File: config.mk
export PLATFORM = asap7
export DESIGN_NAME = mem_wb_stage
export DESIGN_NICKNAME = d
export VERILOG_FILES = /design/src/rtl/mem_wb_pkg.sv /design/src/rtl/mem_wb_stage_load_align.sv /design/src/rtl/mem_wb_stage.sv
export SDC_FILE = /design/constraint.sdc
export NUM_CORES = 1
export LEC_CHECK = 0
export BUFFER_PORTS_ARGS = -buffer_cell BUFx2_ASAP7_75t_R
export CORE_MARGIN = 1
export CORE_UTILIZATION = 40
export CORNER = BC
export CTS_CLUSTER_SIZE = 10
export DETAILED_ROUTE_END_ITERATION = 6
export HOLD_SLACK_MARGIN = 15.0
export PLACE_DENSITY = 0.66
export SETUP_SLACK_MARGIN = 5.0
export SYNTH_ARGS = -nofsm -noshare
export SYNTH_HDL_FRONTEND = slang
export SYNTH_SLANG_ARGS = --single-unit
File: constraint.sdc
# times in ps, capacitances in fF
create_clock -name clk -period 415 [get_ports clk]
set_input_delay 62.25 -clock clk [delete_from_list [all_inputs] [get_ports clk]]
set_output_delay 62.25 -clock clk [all_outputs]
set_load 0.5 [all_outputs]
File: src/rtl/mem_wb_pkg.sv
// mem_wb_pkg: shared encodings for the memory-access / MEM-WB stage.
//   MemSize codes, FSM state encoding, byte-enable constants, the
//   store byte-enable helper and the write-back register payload.
package mem_wb_pkg;

  localparam int unsigned WORD_W = 32;
  localparam int unsigned RW_W   = 5;
  localparam int unsigned BE_W   = 4;

  // MemSize encodings; 2'b11 decodes as a word access.
  localparam logic [1:0] SZ_BYTE = 2'b00;
  localparam logic [1:0] SZ_HALF = 2'b01;
  localparam logic [1:0] SZ_WORD = 2'b10;

  typedef enum logic {
    ST_IDLE = 1'b0,
    ST_WAIT = 1'b1
  } state_t;

  localparam logic [BE_W-1:0] BE_NONE    = 4'b0000;
  localparam logic [BE_W-1:0] BE_BYTE0   = 4'b0001;
  localparam logic [BE_W-1:0] BE_HALF_LO = 4'b0011;
  localparam logic [BE_W-1:0] BE_HALF_HI = 4'b1100;
  localparam logic [BE_W-1:0] BE_WORD    = 4'b1111;

  // Everything the write-back mux consumes.
  typedef struct packed {
    logic [WORD_W-1:0] alu_ans;
    logic [WORD_W-1:0] mem_data;
    logic [WORD_W-1:0] pc_addr;
    logic [RW_W-1:0]   rw;
    logic              mem_to_reg;
    logic              rtype_l;
    logic              jal;
    logic              reg_wr;
    logic              valid;
  } wb_reg_t;

  // Byte enables for an access of the given size at the given low address bits.
  function automatic logic [BE_W-1:0] store_be(input logic [1:0] size,
                                               input logic [1:0] addr);
    case (size)
      SZ_BYTE: store_be = BE_W'(BE_BYTE0 << addr);
      SZ_HALF: store_be = addr[1] ? BE_HALF_HI : BE_HALF_LO;
      default: store_be = BE_WORD;
    endcase
  endfunction

endpackage

File: src/rtl/mem_wb_stage_load_align.sv
// load_align: selects the addressed byte/half lane of a read word and
// sign- or zero-extends it to 32 bits. Purely combinational.
//   i_rdata  32  read word from the data bus
//   i_addr    2  low byte-address bits
//   i_size    2  MemSize code (00 byte, 01 half, 1x word)
//   i_sign    1  sign-extend when 1
//   o_data   32  extended load data
module load_align
  import mem_wb_pkg::*;
(
  input  logic [WORD_W-1:0] i_rdata,
  input  logic [1:0]        i_addr,
  input  logic [1:0]        i_size,
  input  logic              i_sign,
  output logic [WORD_W-1:0] o_data
);

  logic [7:0]  w_byte;
  logic [15:0] w_half;

  // Lane selection; a half access only looks at addr[1].
  always_comb begin
    w_byte = 8'h00;
    case (i_addr)
      2'd0: w_byte = i_rdata[7:0];
      2'd1: w_byte = i_rdata[15:8];
      2'd2: w_byte = i_rdata[23:16];
      2'd3: w_byte = i_rdata[31:24];
      default: w_byte = 8'h00;
    endcase
    w_half = i_addr[1] ? i_rdata[31:16] : i_rdata[15:0];
  end

  // Extension to the full word.
  always_comb begin
    o_data = i_rdata;
    case (i_size)
      SZ_BYTE: o_data = {{24{i_sign & w_byte[7]}}, w_byte};
      SZ_HALF: o_data = {{16{i_sign & w_half[15]}}, w_half};
      default: o_data = i_rdata;
    endcase
  end

endmodule

File: src/rtl/mem_wb_stage.sv
// mem_wb_stage: memory-access stage plus MEM/WB pipeline register.
//   Runs a req/ack data-bus transaction for loads/stores, steers store
//   lanes, formats load data, stalls upstream while the bus is busy and
//   registers all write-back inputs.
// Ports:
//   clk, rst                 clock, async active-high reset
//   *_Mem                    Mem-stage instruction fields
//   dm_req/we/addr/wdata/be  data-bus request side (combinational)
//   dm_ack, dm_rdata         data-bus response
//   Mem_Stall                combinational upstream freeze
//   *_Wr                     registered write-back fields
// Optional: MEM_MISALIGN_TRAP_EN adds Misalign_Wr and suppresses
//   misaligned half/word accesses instead of truncating the address.
module mem_wb_stage
  import mem_wb_pkg::*;
#(
  parameter int unsigned DATA_W     = 32,
  parameter int unsigned REG_ADDR_W = 5
) (
  input  logic                  clk,
  input  logic                  rst,
  input  logic                  Valid_Mem,
  input  logic [DATA_W-1:0]     ALU_ans_Mem,
  input  logic [DATA_W-1:0]     Store_Data_Mem,
  input  logic [DATA_W-1:0]     PC_Addr_Mem,
  input  logic                  MemRead_Mem,
  input  logic                  MemWrite_Mem,
  input  logic [1:0]            MemSize_Mem,
  input  logic                  MemSign_Mem,
  input  logic                  MemToReg_Mem,
  input  logic                  Rtype_L_Mem,
  input  logic                  Jal_Mem,
  input  logic                  RegWr_Mem,
  input  logic [REG_ADDR_W-1:0] Rw_Mem,
  output logic                  dm_req,
  output logic                  dm_we,
  output logic [DATA_W-1:0]     dm_addr,
  output logic [DATA_W-1:0]     dm_wdata,
  output logic [3:0]            dm_be,
  input  logic                  dm_ack,
  input  logic [DATA_W-1:0]     dm_rdata,
  output logic                  Mem_Stall,
  output logic [DATA_W-1:0]     ALU_ans_Wr,
  output logic [DATA_W-1:0]     Mem_Data_Wr,
  output logic [DATA_W-1:0]     PC_Addr_Wr,
  output logic                  MemToReg_Wr,
  output logic                  Rtype_L_Wr,
  output logic                  Jal_Wr,
  output logic                  RegWr_Wr,
  output logic                  Valid_Wr,
`ifdef MEM_MISALIGN_TRAP_EN
  output logic                  Misalign_Wr,
`endif
  output logic [REG_ADDR_W-1:0] Rw_Wr
);

  state_t            r_state;
  state_t            w_state_nxt;
  wb_reg_t           r_wb;
  logic              w_access;
  logic              w_misalign;
  logic              w_pending;
  logic              w_done;
  logic [DATA_W-1:0] w_load_data;

  assign w_access = Valid_Mem & (MemRead_Mem | MemWrite_Mem);

`ifdef MEM_MISALIGN_TRAP_EN
  logic r_misalign;
  // MemSize[1] covers both word encodings (10 and 11).
  assign w_misalign = w_access &
                      (((MemSize_Mem == SZ_HALF) & ALU_ans_Mem[0]) |
                       (MemSize_Mem[1] & (ALU_ans_Mem[1:0] != 2'b00)));
`else
  assign w_misalign = 1'b0;
`endif

  assign w_pending = w_access & ~w_misalign;
  assign w_done    = w_pending & dm_ack;
  assign Mem_Stall = w_pending & ~dm_ack;

  // Bus request side, steered from the held Mem-stage fields.
  assign dm_we   = MemWrite_Mem;
  assign dm_addr = {ALU_ans_Mem[DATA_W-1:2], 2'b00};
  assign dm_be   = store_be(MemSize_Mem, ALU_ans_Mem[1:0]);

  always_comb begin
    dm_wdata = Store_Data_Mem;
    case (MemSize_Mem)
      SZ_BYTE: dm_wdata = {4{Store_Data_Mem[7:0]}};
      SZ_HALF: dm_wdata = {2{Store_Data_Mem[15:0]}};
      default: dm_wdata = Store_Data_Mem;
    endcase
  end

  // FSM state register.
  always_ff @(posedge clk or posedge rst) begin
    if (rst) r_state <= ST_IDLE;
    else     r_state <= w_state_nxt;
  end

  // FSM next state; a zero-wait ack never leaves IDLE.
  always_comb begin
    w_state_nxt = r_state;
    case (r_state)
      ST_IDLE: if (w_pending && !dm_ack) w_state_nxt = ST_WAIT;
      ST_WAIT: if (dm_ack || !w_pending) w_state_nxt = ST_IDLE;
      default: w_state_nxt = ST_IDLE;
    endcase
  end

  // FSM outputs; reset kills the request immediately, not at the next edge.
  always_comb begin
    dm_req = 1'b0;
    case (r_state)
      ST_IDLE: dm_req = w_pending;
      ST_WAIT: dm_req = 1'b1;
      default: dm_req = 1'b0;
    endcase
    if (rst) dm_req = 1'b0;
  end

  load_align u_load_align (
    .i_rdata (dm_rdata),
    .i_addr  (ALU_ans_Mem[1:0]),
    .i_size  (MemSize_Mem),
    .i_sign  (MemSign_Mem),
    .o_data  (w_load_data)
  );

  // MEM/WB register: bubble while stalled, otherwise capture.
  always_ff @(posedge clk or posedge rst) begin
    if (rst) begin
      r_wb <= '0;
    end else if (Mem_Stall) begin
      r_wb.valid      <= 1'b0;
      r_wb.reg_wr     <= 1'b0;
      r_wb.mem_to_reg <= 1'b0;
      r_wb.jal        <= 1'b0;
      r_wb.rtype_l    <= 1'b0;
    end else begin
      r_wb.alu_ans    <= ALU_ans_Mem;
      r_wb.pc_addr    <= PC_Addr_Mem;
      r_wb.rw         <= Rw_Mem;
      r_wb.mem_to_reg <= MemToReg_Mem;
      r_wb.rtype_l    <= Rtype_L_Mem;
      r_wb.jal        <= Jal_Mem;
      r_wb.valid      <= Valid_Mem;
      r_wb.reg_wr     <= RegWr_Mem & Valid_Mem & ~w_misalign;
      if (w_done && MemRead_Mem) r_wb.mem_data <= w_load_data;
    end
  end

`ifdef MEM_MISALIGN_TRAP_EN
  // A misaligned access never stalls, so this is set for a single cycle.
  always_ff @(posedge clk or posedge rst) begin
    if (rst)            r_misalign <= 1'b0;
    else if (Mem_Stall) r_misalign <= 1'b0;
    else                r_misalign <= w_misalign;
  end
  assign Misalign_Wr = r_misalign;
`endif

  assign ALU_ans_Wr  = r_wb.alu_ans;
  assign Mem_Data_Wr = r_wb.mem_data;
  assign PC_Addr_Wr  = r_wb.pc_addr;
  assign Rw_Wr       = r_wb.rw;
  assign MemToReg_Wr = r_wb.mem_to_reg;
  assign Rtype_L_Wr  = r_wb.rtype_l;
  assign Jal_Wr      = r_wb.jal;
  assign RegWr_Wr    = r_wb.reg_wr;
  assign Valid_Wr    = r_wb.valid;

endmodule

==> flow_metrics.tcl, run 1 <==
set metrics [dict create \
    hold_viol 0 \
    p_switching_w 0.000298 \
    viasPerCell 6.47 \
    synth.distinct_cells 24 \
    firstDrtPassIters 4 \
    synthArstFlopShare_pct 100 \
    clockRootBuffer "BUFx4" \
    crit_buf_inv 3 \
    cts_setup_buffers 0 \
    holdWs_ps 19.1 \
    end_kind "output port" \
    ys.flop_type "DFFASRHQNx1" \
    grt_max_degree 75 \
    synthTopCellsByArea "DFFASRHQNx1 (46%), AO21x1 (13%), AND2x2 (12%)" \
    row_count 54 \
    synthTopCellsByCount "AO21x1 (134), AND2x2 (123), INVx1 (110)" \
    finalWirelength_mm 2.45 \
    cellPowerDensity_nw_per_um2 7860 \
    vias 7455 \
    slew_headroom_pct 40.2 \
    synth_most_common_cell "AO21x1" \
    drt_iter0_drc 178 \
    clock_latency_ps 50 \
    path_cells "BUFx2, INVx2, OA211x2, OR2x2, BUFx2" \
    crit_top_cell "BUFx2" \
    vdd_drop_max_v 0.00204 \
    p_seq_share_pct 42.4 \
    io_pins 323 \
    drtAntennaViolNets 0 \
    crit_path_max_fanout 20 \
    fin_tns_setup_ps 0 \
    clock_path_buffers 2 \
    grt_setup_unrepaired "no" \
    io_buffers 320 \
    grt_pass1_wl_mm 3.69 \
    slowest_stage "OA211x2" \
    finalCritPeriodShare_pct 65.3 \
    internal_power_w 0.000610 \
    initial_core_util_pct 40.9 \
    drv_cap 0 \
    synth_top_area_share_pct 45.9 \
    cts_max_level 3 \
    clk_pin_slew_ps 27 \
    synthToLayoutAreaGrowth_pct 30.9 \
    dieArea_um2 284 \
    avgSynthCellArea_um2 0.130 \
    cp_top_family "buffers and inverters" \
    yosysWarnings 1 \
    pwr-share-comb_pct 33.5 \
    cp.arrival_ps 209 \
    track_usage_pct 10.2 \
    clock_skew_ps 0 \
    yosysTopAreaCell "DFFASRHQNx1" \
    cp_slowest_stage_delay_ps 46 \
    ctsHoldBuffers 0 \
    diodes 0 \
    power.leakage_nw 55.5 \
    cts.sinks 107 \
    placed_cell_area_um2 113 \
    cp-start-kind "input pin" \
    core_area_um2 216 \
    drc 0 \
    post-dp-hpwl_mm 1.88 \
    layout-drive-gt1-share_pct 51.9 \
    setup_slack_ps 144 \
    grt_pass1_vias 6987 \
    swShare_pct 32.8 \
    critPathRequiredTime_ps 353 \
    hp-class "input pin to flip-flop" \
    place_congestion 0.563 \
    synthCells 681 \
    dieWidth_um 16.9 \
    critPathKind "input pin to output port" \
    clkPwrFrac_pct 24.1 \
    ys_seq_elements 107 \
    fin_crit_ps 271 \
    cts_tree "done" \
    synth.cell_area_um2 88.3 \
    worstMarginPinSlew_ps 191 \
    globalRoute.totalOverflow 0 \
    stdcell_area_um2 116 \
    fmax_mhz 3690 \
    num-nets-final 1186 \
    setup_viol 0 \
    numCtsBuffers 9 \
    status "finished, final reports clean" \
    pre_cts_ws_ps 146 \
    synth_sequential_area_ratio_pct 45.9 \
    die_h_um 16.9 \
    wl_per_cell_um 2.12 \
    ctsResizeCount 0 \
    finalMaxSlewViolations 0 \
]
sequential cells by signal, summed over array words and instances (netlist names):
register	flops
Mem_Data_Wr	32
r_state	1
Rw_Wr	5
Rtype_L_Wr	1
MemToReg_Wr	1
ALU_ans_Wr	32
Valid_Wr	1
RegWr_Wr	1
PC_Addr_Wr	32
Jal_Wr	1
metal layers:
layer	GRT usage, %	routed length [µm]	vias to the layer above
M7	0	0	-
M6	0	0	0
M5	3.59	119	0
M4	5.75	375	138
M3	18.4	1060	598
M2	22.8	897	3948
M1	-	-	2771
through the flow:
step           total power, W  utilization, %  cells
2_1_floorplan        0.000585               -    788
3_3_place_gp         0.000698            52.6   1136
3_5_place_dp         0.000700            52.6   1136
4_1_cts              0.000915            53.6   1152
5_1_grt              0.000941            53.6   1153
6_report             0.000909            53.6   1153
placed cells by master (no fill, tap or decap), drive strengths merged:
cell and n:
BUF 337, AO21 134, AND2 123, INV 116, DFFASRHQN 107, TIEHI 107, OA21 36, AO221 30
OR2 21, OA22 11, AO32 5, AND3 4, OA211 3, TIELO 2, CKINVDC 2, NOR2 1
AO22 1, NAND3 1, OAI21 1, AO222 1, NAND2 1, AOI21 1
power by group through the flow:
stage | sequential [W] | clock, W | combinational, W
detailed placement | 0.000395 | 0 | 0.000305
global route | 0.000387 | 0.000233 | 0.000321
floorplan | 0.000396 | 0 | 0.000189
finish | 0.000385 | 0.000219 | 0.000304
global placement | 0.000394 | 0 | 0.000304
CTS | 0.000385 | 0.000223 | 0.000306
kinds of logic (layout without fill, tap and decap cells):
family	count (synthesis)	after routing	share of synthesized area, %
compound gates	223	223	25.9
buf+inv	198	455	13.1
flops	107	107	45.9
other cells	2	109	0.0990
simple gates	151	151	15.0
worst reg2reg max path, delay by kind of cell, from the launching register on:
kind | cells | stage delay [ps]
flip-flops | 1 | 41
buffers and inverters | 1 | 13
AO/OA/AOI/OAI | 2 | 35
final cells by class:
class                   count  area [µm²]
clock buffers              10       0.991
clock inverters             6        1.11
fillers                  1242         100
inverters                 112        4.94
multi-input cells         374        36.1
flip-flops and latches    107        40.6
well taps                 108        3.15
tie cells                 109        4.77
repair buffers            327        24.0
final timing paths:
check / start / end / slack [ps] / cells after the start
worst max-delay path: MemSize_Mem[1] / dm_be[2] / 144 / 5
worst min-delay path: Jal_Mem / Jal_Wr / 19 / 2
worst max register to register: Mem_Data_Wr[29] / Mem_Data_Wr[29] / 317 / 3
worst min register to register: Mem_Data_Wr[10] / Mem_Data_Wr[10] / 50 / 2
max in group asynchronous: rst / ALU_ans_Wr[7] / 277 / 3
min in group asynchronous: rst / RegWr_Wr / 40 / 2
(Power assumes the default switching activity.)
==> inputs of run 2 (changes only) <==
PLACE_DENSITY = 0.69   (was 0.66)
clock period = 230 ps   (was 415 ps; I/O delays follow)
==> flow_metrics.tcl, run 2 (synthesized netlist as in run 1, its figures left out) <==
set metrics [dict create \
    num-fill-cells 1190 \
    drtAntennaViolNets 0 \
    fin_crit_ps 192 \
    wl_per_cell_um 1.95 \
    finalWirelength_mm 2.65 \
    track_usage_pct 10.9 \
    critPathKind "input pin to output port" \
    final_common_cell "BUFx2" \
    core_area_um2 216 \
    initial_core_util_pct 40.9 \
    io_buffers 320 \
    dieArea_um2 284 \
    cp.arrival_ps 158 \
    slew_headroom_pct 54.6 \
    drv_cap 0 \
    whs_path_depth 3 \
    die_h_um 16.9 \
    globalRoute.totalOverflow 0 \
    hold_viol 0 \
    ctsResizeCount 0 \
    post-dp-hpwl_mm 1.86 \
    diodes 0 \
    p_seq_share_pct 39.4 \
    power.leakage_nw 65.6 \
    viasPerCell 6.30 \
    place_congestion 0.560 \
    status "finished, final reports clean" \
    cts.sinks 107 \
    fin_tns_setup_ps 0 \
    cts_tree "done" \
    critPathRequiredTime_ps 196 \
    vdd_drop_max_v 0.00471 \
    drt_iter0_drc 251 \
    cts_max_level 3 \
    drc 0 \
    multi_input_area_um2 36.1 \
    clock_path_buffers 2 \
    layout-drive-gt1-share_pct 59.8 \
    io_pins 323 \
    grt_setup_unrepaired "no" \
    cellPowerDensity_nw_per_um2 13400 \
    worstMarginPinSlew_ps 145 \
    finalMaxSlewViolations 0 \
    clkPwrFrac_pct 24.6 \
    setup_viol 0 \
    end_kind "output port" \
    ctsHoldBuffers 182 \
    clk_pin_slew_ps 24 \
    row_count 54 \
    vias 8567 \
    cp-start-kind "input pin" \
    dieWidth_um 16.9 \
    grt_pass1_vias 7860 \
    hp-class "input pin to flip-flop" \
    clockRootBuffer "BUFx4" \
    cts_setup_buffers 0 \
    crit_path_max_fanout 15 \
    utilization_pct 60.8 \
    num-nets-final 1392 \
    grt_pass1_wl_mm 4.00 \
    synthToLayoutAreaGrowth_pct 48.6 \
    p_switching_w 0.000553 \
    numCtsBuffers 9 \
    r2r_cells 4 \
    pwr-share-comb_pct 36.1 \
    swShare_pct 31.3 \
    grt_max_degree 75 \
    internal_power_w 0.00121 \
    clock_latency_ps 50 \
    seq_area_um2 40.6 \
    finalCritPeriodShare_pct 83.6 \
    fmax_mhz 5200 \
    clock_skew_ps 0 \
    firstDrtPassIters 4 \
    final_cell_mix "BUFx2 (518), AO21x1 (134), AND2x2 (123)" \
]
## run 2: cell types whose count changed in the layout (fill, tap and decap cells not counted), sizes merged
cell	previous run	this run
INV	116	115
BUF	337	544
## run 2: final cells by class
cell class	instances	area share, %
Clock inverter	5	0.722
Tie cell	109	3.63
Tap cell	108	2.40
Sequential cell	107	30.9
Inverter	112	3.77
Clock buffer	11	1.06
Multi-Input combinational cell	374	27.5
Timing Repair Buffer	533	30.0
## run 2: final timing paths
kind / start / end / slack (ps)
max: ALU_ans_Mem[1] / dm_be[0] / 38
min: dm_rdata[18] / Mem_Data_Wr[18] / 17
max reg2reg: Mem_Data_Wr[1] / Mem_Data_Wr[1] / 126
min reg2reg: Mem_Data_Wr[5] / Mem_Data_Wr[5] / 50
max in group asynchronous: rst / Mem_Data_Wr[20] / 142
min in group asynchronous: rst / ALU_ans_Wr[8] / 20
## run 2: per-stage QoR
stage	total power, W	setup WS, ps	cells	instance area [µm²]	hold slack [ps]
after floorplan	0.00105	65.1	788	93.0	33.3
after global placement	0.00126	33.1	1145	114	45.9
after detailed placement	0.00127	31.4	1145	114	46.6
after CTS	0.00176	39.5	1343	130	15.0
after global routing	0.00182	35.0	1359	131	15.1
final	0.00176	37.7	1359	131	17.4
## run 2: power groups by stage
stage                     registers, W  clock network [W]  logic, W
after detailed placement      0.000712                  0  0.000554
after floorplan               0.000711                  0  0.000341
after CTS                     0.000695           0.000441  0.000629
after global placement        0.000711                  0  0.000553
final                         0.000695           0.000434  0.000637
after global routing          0.000698           0.000460  0.000667
## run 2: per-layer routing
metal	vias to the layer above	wire, µm	GRT usage (%)
M1	3183	-	-
M3	794	1230	21.3
M6	0	0	0
M7	-	0	0
M4	143	443	5.49
M5	0	104	3.14
M2	4447	872	23.5
## run 2: worst max-delay path, stage by stage
cell	delay [ps]
BUFx2	11
BUFx2	25
INVx1	14
BUFx3	23
OA21x2	20
OR2x2	14
BUFx2	13
